--- src/rtl/div3_pkg.sv ---
// rtl/div3_pkg.sv - shared types, widths and reference model for the serial divide-by-3 unit
//
// Purpose : FSM state encoding, remainder width and a behavioural reference
//           function returning quotient and remainder of value / 3.
// Ports   : none (package).
package div3_pkg;

   typedef enum logic [1:0] {
      IDLE = 2'd0,
      RUN  = 2'd1,
      DONE = 2'd2
   } div3_state_t;

   localparam int REM_W = 2;

   typedef struct packed {
      logic [63:0]      quotient;
      logic [REM_W-1:0] remainder;
   } div3_result_t;

   function automatic div3_result_t div3_model(input logic [63:0] value);
      div3_result_t res;
      res.quotient  = value / 64'd3;
      res.remainder = REM_W'(value % 64'd3);
      return res;
   endfunction

endpackage

--- src/rtl/div3_step.sv ---
// rtl/div3_step.sv - one MSB-first long-division step by 3
//
// Purpose : combinational remainder-machine step, t = 2*r + b.
// Ports   : r      - current remainder (0..2)
//           b      - next dividend bit
//           r_next - remainder after this bit
//           q_bit  - quotient bit produced by this step
module div3_step
   import div3_pkg::*;
(
   input  logic [REM_W-1:0] r,
   input  logic             b,
   output logic [REM_W-1:0] r_next,
   output logic             q_bit
);

   logic [2:0] t;

   always_comb begin
      // 2*r + b is just the remainder with the new bit appended.
      t      = {r, b};
      q_bit  = (t >= 3'd3);
      r_next = q_bit ? REM_W'(t - 3'd3) : t[REM_W-1:0];
   end

endmodule

--- src/rtl/div3_serial.sv ---
// rtl/div3_serial.sv - sequential divide-by-3, one dividend bit per clock
//
// Purpose : accepts an operand over in_valid/in_ready, performs MSB-first long
//           division by 3 in DATA_W cycles, presents quotient/remainder and a
//           divisibility flag over out_valid/out_ready.
// Ports   : clk, rst_n (async, active low)
//           in_valid, in_ready, in_data[DATA_W-1:0]   - operand handshake
//           out_valid, out_ready                      - result handshake
//           quotient[DATA_W-1:0], remainder[1:0], divisible - registered result
module div3_serial
   import div3_pkg::*;
#(
   parameter int DATA_W = 8
) (
   input  logic              clk,
   input  logic              rst_n,
   input  logic              in_valid,
   output logic              in_ready,
   input  logic [DATA_W-1:0] in_data,
   output logic              out_valid,
   input  logic              out_ready,
   output logic [DATA_W-1:0] quotient,
   output logic [REM_W-1:0]  remainder,
   output logic              divisible
);

   localparam int CNT_W = $clog2(DATA_W);

   div3_state_t       state_q;
   div3_state_t       state_d;
   logic [DATA_W-1:0] shift_q;
   logic [DATA_W-1:0] quot_q;
   logic [REM_W-1:0]  rem_q;
   logic [CNT_W-1:0]  cnt_q;
   logic              in_ready_q;
   logic              in_ready_d;
   logic              out_valid_q;
   logic              out_valid_d;
   logic [DATA_W-1:0] quotient_q;
   logic [REM_W-1:0]  remainder_q;
   logic              divisible_q;

   logic [REM_W-1:0]  r_next;
   logic              q_bit;
   logic [DATA_W-1:0] quot_shifted;
   logic              accept;
   logic              last_bit;

   div3_step u_step (
      .r      (rem_q),
      .b      (shift_q[DATA_W-1]),
      .r_next (r_next),
      .q_bit  (q_bit)
   );

   assign accept       = (state_q == IDLE) && in_valid && in_ready_q;
   assign last_bit     = (cnt_q == '0);
   assign quot_shifted = {quot_q[DATA_W-2:0], q_bit};

   // State register
   always_ff @(posedge clk or negedge rst_n) begin
      if (!rst_n) begin
         state_q <= IDLE;
      end else begin
         state_q <= state_d;
      end
   end

   // Next-state logic
   always_comb begin
      state_d = state_q;
      case (state_q)
         IDLE: if (accept)                   state_d = RUN;
         RUN:  if (last_bit)                 state_d = DONE;
         DONE: if (out_valid_q && out_ready) state_d = IDLE;
         default:                            state_d = IDLE;
      endcase
   end

   // Handshake outputs are registered, so they are derived from the state
   // being entered rather than the current one.
   always_comb begin
      in_ready_d  = (state_d == IDLE);
      out_valid_d = (state_d == DONE);
   end

   always_ff @(posedge clk or negedge rst_n) begin
      if (!rst_n) begin
         in_ready_q  <= 1'b0;
         out_valid_q <= 1'b0;
      end else begin
         in_ready_q  <= in_ready_d;
         out_valid_q <= out_valid_d;
      end
   end

   // Datapath: shift register, running quotient, remainder and bit counter.
   always_ff @(posedge clk or negedge rst_n) begin
      if (!rst_n) begin
         shift_q <= '0;
         quot_q  <= '0;
         rem_q   <= '0;
         cnt_q   <= '0;
      end else if (accept) begin
         shift_q <= in_data;
         quot_q  <= '0;
         rem_q   <= '0;
         cnt_q   <= CNT_W'(DATA_W - 1);
      end else if (state_q == RUN) begin
         shift_q <= {shift_q[DATA_W-2:0], 1'b0};
         quot_q  <= quot_shifted;
         rem_q   <= r_next;
         cnt_q   <= cnt_q - 1'b1;
      end
   end

   // Result registers load once, on the final bit, so they stay put through
   // DONE and after the output handshake until the next result is ready.
   always_ff @(posedge clk or negedge rst_n) begin
      if (!rst_n) begin
         quotient_q  <= '0;
         remainder_q <= '0;
         divisible_q <= 1'b0;
      end else if ((state_q == RUN) && last_bit) begin
         quotient_q  <= quot_shifted;
         remainder_q <= r_next;
         divisible_q <= (r_next == '0);
      end
   end

   assign in_ready  = in_ready_q;
   assign out_valid = out_valid_q;
   assign quotient  = quotient_q;
   assign remainder = remainder_q;
   assign divisible = divisible_q;

`ifndef SYNTHESIS
   always @(posedge clk) begin
      if (rst_n) begin
         assert (rem_q != 2'd3);
      end
   end
`endif

endmodule

--- config.mk ---
export PLATFORM = asap7
export DESIGN_NAME = div3_serial
export DESIGN_NICKNAME = d
export VERILOG_FILES = /design/src/rtl/div3_pkg.sv /design/src/rtl/div3_step.sv /design/src/rtl/div3_serial.sv
export SDC_FILE = /design/constraint.sdc
export NUM_CORES = 1
export LEC_CHECK = 0
export BUFFER_PORTS_ARGS = -buffer_cell BUFx2_ASAP7_75t_R
export CAP_MARGIN = 20
export CORE_MARGIN = 0.5
export CORE_UTILIZATION = 57
export CORNER = WC
export CTS_CLUSTER_SIZE = 20
export DETAILED_ROUTE_END_ITERATION = 10
export PLACE_DENSITY = 0.84
export SLEW_MARGIN = 25
export SYNTH_ARGS = -nofsm -noshare
export SYNTH_HDL_FRONTEND = slang
export SYNTH_SLANG_ARGS = --single-unit
--- constraint.sdc ---
# times in ps, capacitances in fF
create_clock -name clk -period 370 [get_ports clk]
set_clock_uncertainty 5 [all_clocks]
set_input_delay 55.5 -clock clk [delete_from_list [all_inputs] [get_ports clk]]
set_output_delay 55.5 -clock clk [all_outputs]
set_load 0.5 [all_outputs]
--- asap7_excerpts/config.mk ---
# Excerpt of asap7/config.mk
# The design's config.mk overrides what is set with ?=.
export DONT_USE_CELLS          = *x1p*_ASAP7* *xp*_ASAP7*
export DONT_USE_CELLS          += SDF* ICG*
export MIN_ROUTING_LAYER       ?= M2
export MIN_CLK_ROUTING_LAYER   ?= M4
export MAX_ROUTING_LAYER       ?= M7
--- asap7_excerpts/tech.lef ---
# Excerpt of asap7/lef/asap7_tech_1x_201209.lef
LAYER M2
  TYPE ROUTING ;
  DIRECTION HORIZONTAL ;
  WIDTH 0.018 ;
  PITCH 0.045 0.036 ;
END M2
LAYER M3
  TYPE ROUTING ;
  DIRECTION VERTICAL ;
  PITCH 0.036 ;
  WIDTH 0.018 ;
END M3
LAYER M4
  TYPE ROUTING ;
  DIRECTION HORIZONTAL ;
  PITCH 0.048 ;
  WIDTH 0.024 ;
END M4
LAYER M5
  TYPE ROUTING ;
  DIRECTION VERTICAL ;
  PITCH 0.048 ;
  WIDTH 0.024 ;
END M5
LAYER M6
  TYPE ROUTING ;
  DIRECTION HORIZONTAL ;
  PITCH 0.064 ;
  WIDTH 0.032 ;
END M6
LAYER M7
  TYPE ROUTING ;
  DIRECTION VERTICAL ;
  PITCH 0.064 ;
  WIDTH 0.032 ;
  TYPE ROUTING ;
  DIRECTION VERTICAL ;
END M7
# Excerpt of asap7/lef/asap7sc7p5t_28_R_1x_220121a.lef
SITE asap7sc7p5t
  CLASS CORE ;
  SIZE 0.054 BY 0.270 ;
END asap7sc7p5t
--- asap7_excerpts/setRC.tcl ---
# Excerpt of asap7/setRC.tcl
# Resistance in kohm and capacitance in fF, per um of wire. Final timing uses extracted values instead.
set_layer_rc -layer M2 -resistance 4.62311E-02 -capacitance 1.84542E-01
set_layer_rc -layer M3 -resistance 3.63251E-02 -capacitance 1.53955E-01
set_layer_rc -layer M4 -resistance 2.03083E-02 -capacitance 1.89434E-01
set_layer_rc -layer M5 -resistance 1.93005E-02 -capacitance 1.71593E-01
set_layer_rc -layer M6 -resistance 1.18619E-02 -capacitance 1.76146E-01
set_layer_rc -layer M7 -resistance 1.25311E-02 -capacitance 1.47030E-01
set_wire_rc -signal -resistance 3.23151E-02 -capacitance 1.73323E-01
set_wire_rc -clock -resistance 5.13971E-02 -capacitance 1.44549E-01
--- asap7_excerpts/cells.lib ---
/* Excerpt of the cell library that the flow read, with its values unchanged. It holds, for a
   selection of cell families, the type with the most total area after synthesis of the first run.
   It also covers part of the worst setup path after synthesis of the first run. Delay tables are
   given for some arcs of that path. All files have the units and conditions of the first. Other
   cells, attributes and tables are omitted. */
/* asap7/lib/NLDM/asap7sc7p5t_INVBUF_RVT_SS_nldm_220122.lib.gz */
library (asap7sc7p5t_INVBUF_RVT_SS_nldm_211120) {
  delay_model : table_lookup;
  capacitive_load_unit (1,ff);
  leakage_power_unit : "1pW";
  time_unit : "1ps";
  voltage_unit : "1V";
  nom_temperature : 100;
  nom_voltage : 0.63;
  operating_conditions (PVT_0P63V_100C) {
    process : 1;
    temperature : 100;
    voltage : 0.63;
  }
  lu_table_template (delay_template_7x7_x1) {
    variable_1 : input_net_transition;
    variable_2 : total_output_net_capacitance;
  }
  cell (BUFx3_ASAP7_75t_R) {
    area : 0.08748;
    pin (Y) {
      direction : output;
      function : "A";
      timing () {
        related_pin : "A";
        timing_sense : positive_unate;
        timing_type : combinational;
        cell_rise (delay_template_7x7_x1) {
          index_1 ("5, 10, 20, 40, 80, 160, 320");
          index_2 ("1.44, 2.88, 5.76, 11.52, 23.04, 46.08, 92.16");
          values ( \
            "21.6123, 25.3873, 32.0785, 44.7256, 69.5331, 118.873, 217.384", \
            "23.3848, 27.1437, 33.8478, 46.5008, 71.3093, 120.657, 219.173", \
            "27.1431, 30.8771, 37.5719, 50.2205, 75.0318, 124.384, 222.905", \
            "33.8486, 37.6256, 44.2903, 56.9299, 81.7746, 131.14, 229.669", \
            "43.5504, 47.4832, 54.324, 67.0602, 91.8163, 141.166, 239.709", \
            "57.0291, 61.3566, 68.4197, 81.1013, 105.991, 155.123, 253.688", \
            "75.1665, 80.082, 87.7301, 100.672, 125.284, 174.562, 273.628" \
          );
        }
      }
    }
    pin (A) {
      direction : input;
      capacitance : 0.587707;
    }
  }
}
/* asap7/lib/NLDM/asap7sc7p5t_OA_RVT_SS_nldm_211120.lib.gz */
library (asap7sc7p5t_OA_RVT_SS_nldm_211120) {
  lu_table_template (delay_template_7x7_x1) {
    variable_1 : input_net_transition;
    variable_2 : total_output_net_capacitance;
  }
  cell (OA21x2_ASAP7_75t_R) {
    area : 0.10206;
    pin (Y) {
      direction : output;
      function : "(A1 * B) + (A2 * B)";
      timing () {
        related_pin : "A2";
        timing_sense : positive_unate;
        timing_type : combinational;
        cell_rise (delay_template_7x7_x1) {
          index_1 ("5, 10, 20, 40, 80, 160, 320");
          index_2 ("1.44, 2.88, 5.76, 11.52, 23.04, 46.08, 92.16");
          values ( \
            "29.5848, 35.3592, 45.4641, 64.3641, 101.466, 175.329, 322.85", \
            "31.1378, 36.9426, 47.0642, 66.0335, 103.02, 176.994, 324.393", \
            "34.4244, 40.1702, 50.2731, 69.1992, 106.305, 180.182, 327.698", \
            "40.7443, 46.4653, 56.5357, 75.4078, 112.544, 186.43, 333.962", \
            "50.5105, 56.3339, 66.6191, 85.5884, 122.577, 196.467, 344.012", \
            "64.0367, 69.9439, 80.5234, 99.415, 136.62, 210.302, 357.714", \
            "82.2653, 89.0499, 99.8085, 118.842, 156.047, 230.186, 377.94" \
          );
        }
      }
    }
    pin (A1) {
      direction : input;
      capacitance : 0.513005;
    }
    pin (A2) {
      direction : input;
      capacitance : 0.542924;
    }
    pin (B) {
      direction : input;
      capacitance : 0.531608;
    }
  }
  cell (OAI21x1_ASAP7_75t_R) {
    area : 0.11664;
    leakage_power () {
      value : 1909.21;
    }
    pin (Y) {
      direction : output;
      function : "(!A1 * !A2) + (!B)";
    }
    pin (A1) {
      direction : input;
      capacitance : 1.02824;
    }
    pin (A2) {
      direction : input;
      capacitance : 0.874367;
    }
    pin (B) {
      direction : input;
      capacitance : 1.16756;
    }
  }
}
/* asap7/lib/NLDM/asap7sc7p5t_SEQ_RVT_SS_nldm_220123.lib */
library (asap7sc7p5t_SEQ_RVT_SS_nldm_220123) {
  cell (DFFASRHQNx1_ASAP7_75t_R) {
    area : 0.37908;
    leakage_power () {
      value : 4004.39;
    }
    pin (QN) {
      direction : output;
      function : "IQN";
    }
    pin (CLK) {
      direction : input;
      capacitance : 0.433982;
    }
    pin (D) {
      direction : input;
      capacitance : 0.527811;
    }
    pin (RESETN) {
      direction : input;
      capacitance : 0.704025;
    }
    pin (SETN) {
      direction : input;
      capacitance : 1.02641;
    }
    ff (IQN,IQNN) {
      clear : "!SETN";
      clocked_on : "CLK";
      next_state : "!D";
      preset : "!RESETN";
    }
  }
}
/* asap7/lib/NLDM/asap7sc7p5t_SIMPLE_RVT_SS_nldm_211120.lib.gz */
library (asap7sc7p5t_SIMPLE_RVT_SS_nldm_211120) {
  lu_table_template (delay_template_7x7_x1) {
    variable_1 : input_net_transition;
    variable_2 : total_output_net_capacitance;
  }
  cell (AND3x1_ASAP7_75t_R) {
    area : 0.08748;
    pin (Y) {
      direction : output;
      function : "(A * B * C)";
      timing () {
        related_pin : "A";
        timing_sense : positive_unate;
        timing_type : combinational;
        cell_rise (delay_template_7x7_x1) {
          index_1 ("5, 10, 20, 40, 80, 160, 320");
          index_2 ("0.72, 1.44, 2.88, 5.76, 11.52, 23.04, 46.08");
          values ( \
            "32.363, 38.2503, 48.4639, 67.4339, 104.471, 178.087, 325.214", \
            "33.5846, 39.4372, 49.68, 68.6199, 105.639, 179.299, 326.463", \
            "36.3848, 42.2546, 52.4902, 71.4648, 108.483, 182.143, 329.266", \
            "42.2451, 48.0964, 58.3239, 77.2968, 114.34, 188.013, 335.146", \
            "51.2541, 57.2655, 67.7861, 86.8712, 123.962, 197.656, 344.785", \
            "64.2065, 70.3738, 81.1003, 100.238, 137.65, 211.459, 358.514", \
            "83.2078, 89.9313, 100.73, 120.083, 157.588, 231.931, 379.383" \
          );
        }
      }
    }
    pin (A) {
      direction : input;
      capacitance : 0.548668;
    }
    pin (B) {
      direction : input;
      capacitance : 0.511133;
    }
    pin (C) {
      direction : input;
      capacitance : 0.510343;
    }
  }
  cell (NAND2x1_ASAP7_75t_R) {
    area : 0.08748;
    leakage_power () {
      value : 1019.9;
    }
    pin (Y) {
      direction : output;
      function : "(!A) + (!B)";
    }
    pin (A) {
      direction : input;
      capacitance : 0.924899;
    }
    pin (B) {
      direction : input;
      capacitance : 0.924444;
    }
  }
}
After elaboration in Yosys (flattened, before gate mapping)
Index checks and enable logic that the tools add are counted.
W data, S select, Z words.

storage, ports and cells
  register bits = 35
  input port bits = 12
  word-level logic and storage cells = 38

operators by class
  add/sub/neg operators = 2
  magnitude comparators = 1
  equality and inequality tests = 3
  muxes and demuxes = 13
  reduce and logical (&&, ||, !) cells = 9

operators with widths
  operator               count
  $mux W8                2
  $mux W7                2
  $mux W2                6
  $logic_not A2 Y1       3
  $mux W3                2
  $pmux W2 S3            1
  $eq A2 B2 Y1 const B   2
  $logic_and A1 B1 Y1    4
  $ge A3 B2 Y1 const B   1
  $logic_not A3 Y1       1
  $sub A3 B1 Y3 const B  1
  $eq A2 B1 Y1 const B   1
  $reduce_bool A2 Y1     1
  $sub A2 B2 Y2 const B  1

Depth between registers and ports, before layout
Gate-level depths: netlist of the first run.

  depth in word-level cells = 6
  mapped depth = 6

Modules after synthesis
From an unflattened synthesis of the first run, not the netlist that was laid out.

second synthesis, totals
  cell total of the unflattened synthesis = 154
  area, all modules = 23.430 um^2

modules (own cells, without submodules)
  module       times used  cells each  area an instance (um^2)
  div3_serial  1           146         22.818
  div3_step    1           8           0.612

Worst setup path after synthesis of the first run
Ideal clock, no wire load.

  path type = register -> register
  start = reg cnt_q[0]
  end = reg quotient_q[1], in the netlist quotient[1]
  arrival time = 317.0 ps
  path slack = 14.0 ps
  cell stages (with the launch flop) = 6
  period minus slack after synthesis = 356.0 ps
  path through = DFFASRHQNx1 > AND3x1 > AND3x1 > BUFx3 > BUFx3 > OA21x2

on the way
  longest elaborated chain between the ends = 2

ends and longest elaborated chain
  element                 RTL line            text
  start, declared         div3_serial.sv:34   logic [CNT_W-1:0] cnt_q;
  start signal, assigned  div3_serial.sv:108  cnt_q <= CNT_W'(DATA_W - 1);
  start signal, assigned  div3_serial.sv:113  cnt_q <= cnt_q - 1'b1;
  $logic_not A3 Y1        div3_serial.sv:57   assign last_bit = (cnt_q == '0);
  $logic_and A1 B1 Y1     div3_serial.sv:124  end else if ((state_q == RUN) && last_bit) begin
  end signal, assigned    div3_serial.sv:125  quotient_q <= quot_shifted;
  end, declared           div3_serial.sv:39   logic [DATA_W-1:0] quotient_q;

Every way passes these cells.
A chain may end at the register's enable or synchronous reset.

Cells and area after synthesis of the first run, for the excerpt's cell types
cells by type
  library cell                   count  total area (um^2)
  DFFASRHQNx1                    34     12.889
  OAI21x1                        10     1.166
  NAND2x1                        13     1.137
  OA21x2                         11     1.123
  AND3x1                         6      0.525
  BUFx3                          3      0.262
  types not in the excerpt (18)  74     6.196
  total                          151    23.299

Slew, load and delay along the worst setup path after synthesis of the first run
Ideal clock, no wire load.

start of the path
  path type = register -> register
  clock arrival at the launching flip-flop = 0.0 ps

arcs
  library cell  timing arc  transitions   slew at the input (ps)  fanout  load (fF)  arc delay (ps)  arrival at the output (ps)
  DFFASRHQNx1   CLK to QN   rise to rise  0.0                     4       2.55       92.1            92.1
  AND3x1        A to Y      rise to rise  57.4                    3       2.50       59.7            151.8
  AND3x1        C to Y      rise to rise  45.0                    1       0.59       40.9            192.7
  BUFx3         A to Y      rise to rise  20.4                    10      7.79       42.2            234.9
  BUFx3         A to Y      rise to rise  42.8                    10      6.29       46.2            281.0
  OA21x2        A2 to Y     rise to rise  36.3                    1       0.53       35.9            317.0

end of the path
  arrival time = 317.0 ps
  required time = 331.0 ps
  path slack = 14.0 ps

==> reports/metrics.csv, run 1 <==
metric,value,unit
power_density,13800,nW/µm²
num_vias,1575,
top_usage_layer,M2,
postCtsSetupRepairBufs,0,
synth-warning-count,1,
synth.area.top_cells,"DFFASRHQNx1 55%, OAI21x1 5.0%, NAND2x1 4.9%",
start_kind,flop,
setup_violations,0,
layout_commonest_cell,BUFx2,
dp_hpwl,299,µm
m2_usage,0.234,
grtUsageTotal,0.104,
layout_common_cells,"42 x BUFx2, 34 x DFFASRHQNx1, 34 x TIEHIx1",
timing.final.crit_share,0.977,
clock_path_buffers,2,
drv_slew,0,
nets,234,
initialDrtViolationCount,26,
synthFlopType,DFFASRHQNx1,
final.setup.tns,0,ps
drive_gt1_frac,0.305,
antenna_cells,0,
yosysUniqueCellTypes,24,
die_w,7.39,µm
dpl.cell_count,257,
fin_cells,269,
dr.pass1.iters,4,
grtUsagem3,0.207,
core,39.2,µm²
async_reset_ff_frac,1.00,
gp_congestion,0.516,
syn_avg_cell_area,0.154,µm²
wl_m3,206,µm
synth_top_cell_by_area,DFFASRHQNx1,
synthXorXnorAreaFrac,0.0207,
grtUsagem4,0.0355,
synth_compound_area_frac,0.188,
min_period,361,ps
pin_count,25,
hold_class,in2async,
htreeDepth,2,
root_buffer,BUFx2,
die_area,54.7,µm²
synthAdderAreaFrac,0,
grt_pass1_wl,667,µm
synth_cells,151,
tightestPinTransition,218,ps
netlist_area,23.3,µm²
max_freq,2770,MHz
synth_top_area_share,0.553,
ys_seq_area_frac,0.553,
hold_violations,0,
grt_pass1_vias,1500,
worstSetupEndpointType,flop,
cts_sinks,34,
cts_tree,done,
numPortBuffers,24,
drt-m2-wl,137,µm
worstPathArrival,404,ps
globalRouteOverflowTotal,0,
cts_buffers,5,
ir_worst_vdd,4.93,mV
area_growth,23.9,%
drc,0,
initial_utilization,0.594,
route.m4.wl,34,µm
die_height,7.39,µm
synth_comb_area_leader,compound AO/OA/AOI/OAI gates,
clkLatencyLatePin,81,ps
path_class,reg2reg,
num_rows,23,
critPathRequiredTime,413,ps
p_leak,249,nW
cap_violations,0,
status,finished clean,
wl,396,µm
critPathMaxFanout,10,
cts.clk_slew.worst_paths,57,ps
grt_setup_unrepaired,false,
timing.slew.headroom,0.318,
synth_simple_gate_area_frac,0.160,
avgRoutedWirePerCell,1.47,µm
yosys_register_bits,34,
drtAntennaViolNets,0,
via_per_inst,5.86,
grt_max_degree,35,
==> where the power goes <==
part	switching [mW]	internal (mW)	total [mW]
registers	0.0283	0.140	0.168
clock network	0.0305	0.0141	0.0447
logic	0.0898	0.0957	0.186
total	0.149	0.250	0.399
==> cells in the mapped netlist (3+ instances only) <==
library cell	n
NAND2x1	13
BUFx2	4
OAI21x1	10
AO32x1	5
DFFASRHQNx1	34
OA21x2	11
INVx1	23
AOI21x1	4
AO21x1	6
AND4x1	3
AND2x2	4
AND3x1	6
BUFx3	3
OR3x1	11
==> registers in the layout, indices dropped and copies added, names as in the netlist <==
signal,flops
quotient,8
cnt_q,3
remainder,2
rem_q,2
quot_q,7
in_ready,1
shift_q,8
divisible,1
state_q,1
out_valid,1
==> cell families (layout without fill, tap and decap cells) <==
group | count (synthesis) | after routing
and+or+nand+nor | 41 | 41
AOI/OAI and AO/OA | 40 | 40
DFF | 34 | 34
buffers and inverters | 32 | 71
xor gates and xnor gates | 3 | 3
other | 1 | 34
==> final timing paths <==
path,startpoint,end,slack [ps],depth (start not counted)
worst max-delay path,out_valid,quot_q[5],9,4
worst min-delay path,rst_n,quot_q[6],3,1
worst max register to register,out_valid,quot_q[5],9,4
worst min register to register,divisible,divisible,78,1
max in group asynchronous,rst_n,shift_q[2],303,1
min in group clk,in_data[6],shift_q[6],20,3
==> worst max-delay path, stage by stage, from the launching register on <==
cell and delay, ps:
DFFASRHQNx1 139, BUFx2 63, AND2x2 54, OR3x1 54, OAI21x1 14
==> final cells by class <==
type | instances | area [µm²]
clock inverters | 3 | 0.248
tie cells | 34 | 1.49
fillers | 184 | 10.4
clock buffers | 5 | 0.365
well taps | 46 | 1.34
flip-flops and latches | 34 | 12.9
multi-input cells | 84 | 8.59
repair buffers | 39 | 2.87
inverters | 24 | 1.08
==> routing by layer <==
layer / share of wire / vias up
M4: 0.086 / 22
M6: 0 / 0
M1: - / 609
M7: 0 / -
M2: 0.35 / 857
M5: 0.043 / 0
M3: 0.52 / 87
==> what timing repair did <==
item,4_1_cts,5_1_grt
setup endpoints to repair,0,5
hold buffers,1,3
resized for setup,0,1
hold endpoints to repair,1,3
==> through the flow <==
step	cell area (µm²)	power, mW	setup WS [ps]	util	hold WS (ps)
2_1_floorplan	24.7	0.314	14.0	-	22.3
3_3_place_gp	27.9	0.349	16.7	0.712	79.4
3_5_place_dp	27.9	0.355	11.5	0.712	79.6
4_1_cts	28.6	0.398	7.38	0.730	2.05
5_1_grt	28.9	0.414	4.38	0.736	2.41
6_report	28.9	0.399	8.67	0.736	2.92
Note: power is estimated with default switching activity, not from simulation.
==> inputs of run 2 (changes only) <==
Settings changed: BUFFER_PORTS_ARGS -buffer_cell BUFx2_ASAP7_75t_R to unset, CORE_UTILIZATION 57 to 40, DONT_BUFFER_PORTS set to 1, PLACE_DENSITY 0.84 to 0.6, SYNTH_HIERARCHICAL set to 1, SYNTH_MINIMUM_KEEP_SIZE set to 0.
==> run 2 against run 1 <==
Routed wire length fell by 1.3%; critical path depth rose by 1; die area rose by 37%; design area fell by 1.9%; sequential share of layout area rose by 0.85 points; synthesized cell count rose by 2.0%; count of clock-buffer cells in the layout rose by 1; first-iteration DRC count rose by 7.7%; area after synthesis rose by 0.56%; largest cell class unchanged.
==> reports/metrics.csv, run 2 <==
metric,value,unit,change
status,finished clean,,unchanged
htreeDepth,2,,unchanged
yosys_register_bits,34,,unchanged
synth.top_cells.by_count,"34 x DFFASRHQNx1, 25 x INVx1, 13 x NAND2x1, 10 x AO21x1",,"was 34 x DFFASRHQNx1, 23 x INVx1, 13 x NAND2x1, 11 x OA21x2, 11 x OR3x1"
dp_hpwl,286,µm,was 299 µm
drive_gt1_frac,0.267,,was 0.305
synth.area.top_cells,"DFFASRHQNx1 55%, NAND2x1 4.9%, INVx1 4.7%",,"was DFFASRHQNx1 55%, OAI21x1 5.0%, NAND2x1 4.9%"
yosysMostFrequentCell,DFFASRHQNx1,,unchanged
max_freq,2810,MHz,was 2770 MHz
dr.pass1.iters,3,,was 4
tightestPinTransition,90.7,ps,was 218 ps
ys_seq_area_frac,0.550,,was 0.553
wl,391,µm,was 396 µm
numPortBuffers,0,,was 24
synthFlopType,DFFASRHQNx1,,unchanged
cts_resized,0,,unchanged
placed_cell_area,26.4,µm²,was 27.9 µm²
grt_pass1_vias,1421,,was 1500
pin_count,25,,unchanged
syn_avg_cell_area,0.152,µm²,was 0.154 µm²
synth_top_cell_by_area,DFFASRHQNx1,,unchanged
gp_congestion,0.495,,was 0.516
whs,5.46,ps,was 2.92 ps
synth-warning-count,33,,was 1
drv_slew,0,,unchanged
drtAntennaViolNets,0,,unchanged
start_kind,flop,,unchanged
p_total,0.368,mW,was 0.399 mW
initialDrtViolationCount,28,,was 26
min_period,356,ps,was 361 ps
grt_max_degree,35,,unchanged
power_density,13000,nW/µm²,was 13800 nW/µm²
fillers,306,,was 184
globalRouteOverflowTotal,0,,unchanged
p_int,0.237,mW,was 0.250 mW
p_leak,246,nW,was 249 nW
area_growth,20.9,%,was 23.9%
critPathRequiredTime,433,ps,was 413 ps
hold_class,in2reg,,was in2async
critPathMaxFanout,6,,was 10
avgRoutedWirePerCell,1.47,µm,about the same
timing.final.crit_share,0.962,,was 0.977
worstPathArrival,419,ps,was 404 ps
async_reset_ff_frac,1.00,,unchanged
num_vias,1490,,was 1575
via_per_inst,5.60,,was 5.86
swShare,0.354,,was 0.373
hold_violations,0,,unchanged
design_area,28.3,µm²,was 28.9 µm²
core,57.2,µm²,was 39.2 µm²
nets,223,,was 234
cts_sinks,34,,unchanged
layout_common_cells,"34 x DFFASRHQNx1, 34 x TIEHIx1, 25 x INVx1, 25 x BUFx2, 13 x NAND2x1",,"was 42 x BUFx2, 34 x DFFASRHQNx1, 34 x TIEHIx1"
power.switching,0.130,mW,was 0.149 mW
final.setup.tns,0,ps,unchanged
initial_utilization,0.410,,was 0.594
reg2reg_depth,5,,was 4
holdPathStages,3,,
seq_power_share,0.422,,about the same
num_rows,28,,was 23
timing.slew.headroom,0.717,,was 0.318
die_height,8.65,µm,was 7.39 µm
clock_path_buffers,2,,unchanged
antenna_cells,0,,unchanged
setup_violations,0,,unchanged
postCtsSetupRepairBufs,0,,unchanged
grtUsageTotal,0.0679,,was 0.104
cap_violations,0,,unchanged
worstSetupEndpointType,flop,,unchanged
pwr-share-comb,0.462,,was 0.466
synth_cells,154,,was 151
clockPowerShare,0.116,,was 0.112
cts_buffers,5,,unchanged
die_area,74.9,µm²,was 54.7 µm²
grt_pass1_wl,640,µm,was 667 µm
die_w,8.65,µm,was 7.39 µm
root_buffer,BUFx2,,unchanged
cts_tree,done,,unchanged
grt_setup_unrepaired,false,,unchanged
drc,0,,unchanged
cts.clk_slew.worst_paths,43,ps,was 57 ps
yosysUniqueCellTypes,26,,was 24
path_class,reg2reg,,unchanged
ctsHoldBuffers,9,,was 1
synth_top_area_share,0.550,,was 0.553
clkLatencyLatePin,73,ps,was 81 ps
ir_worst_vdd,2.76,mV,was 4.93 mV
netlist_area,23.4,µm²,was 23.3 µm²
[run 2: cell types whose count changed in the layout (fill, tap and decap cells not counted), moves of 2 or more]
| cell | change |
|---|---|
| BUFx10 | +2 |
| INVx1 | +2 |
| OR3x1 | -4 |
| INVx3 | -3 |
| AOI21x1 | -3 |
| OA211x2 | -2 |
| OA21x2 | -2 |
| AND3x1 | +3 |
| BUFx2 | -17 |
| AND2x2 | +4 |
| AO21x2 | +2 |
| AO21x1 | +4 |
[run 2: cell families after synthesis]
group,after synthesis,synth area share
and+or+nand+nor,41,0.155
AOI/OAI and AO/OA,39,0.177
buffers and inverters,36,0.0952
DFF,34,0.550
xor gates and xnor gates,3,0.0205
other,1,0.00187
[run 2: cell type report]
type | count | area [µm²] | share of cell area
flip-flops and latches | 34 | 12.9 | 0.455
multi-input cells | 83 | 8.27 | 0.292
repair buffers | 26 | 2.27 | 0.0803
well taps | 56 | 1.63 | 0.0576
tie cells | 34 | 1.49 | 0.0525
inverters | 27 | 1.24 | 0.0437
clock buffers | 6 | 0.539 | 0.0190
[run 2: stage by stage]
stage                     utilization  worst slack, ps  std cells
after detailed placement        0.463             22.3        245
after global routing            0.496             1.50        266
final                           0.496             14.0        266
after CTS                       0.483             15.6        260
after floorplan                     -             32.8        187
after global placement          0.463             25.3        245
[run 2: worst paths after layout]
check                      slack (ps)          end  startpoint
setup reg to reg                   14   shift_q[6]   out_valid
max in group asynchronous         277  quotient[2]       rst_n
setup / recovery                   14   shift_q[6]   out_valid
min in group asynchronous          14     cnt_q[1]       rst_n
hold reg to reg                    78    quot_q[3]   quot_q[2]
hold / removal                      5    out_valid   out_ready
[run 2: worst max-delay path: stages (launching register included)]
cell and delay [ps]:
DFFASRHQNx1 103, BUFx2 49, INVx4 13, OR4x1 79
AND2x2 55, AO221x1 45
[run 2: power groups by stage]
stage               sequential [mW]  clock, mW  combinational [mW]
finish                        0.155     0.0426               0.170
global route                  0.158     0.0456               0.180
CTS                           0.156     0.0436               0.169
detailed placement            0.158          0               0.165
global placement              0.158          0               0.163
floorplan                     0.157          0               0.149
[run 2: per-layer routing]
metal  global-route usage  up-vias  wire length, µm
M7                      0        -                0
M6                      0        0                0
M5                 0.0245        0               14
M4                 0.0251       19               26
M3                  0.141       70              203
M2                  0.141      822              146
M1                      -      579                -
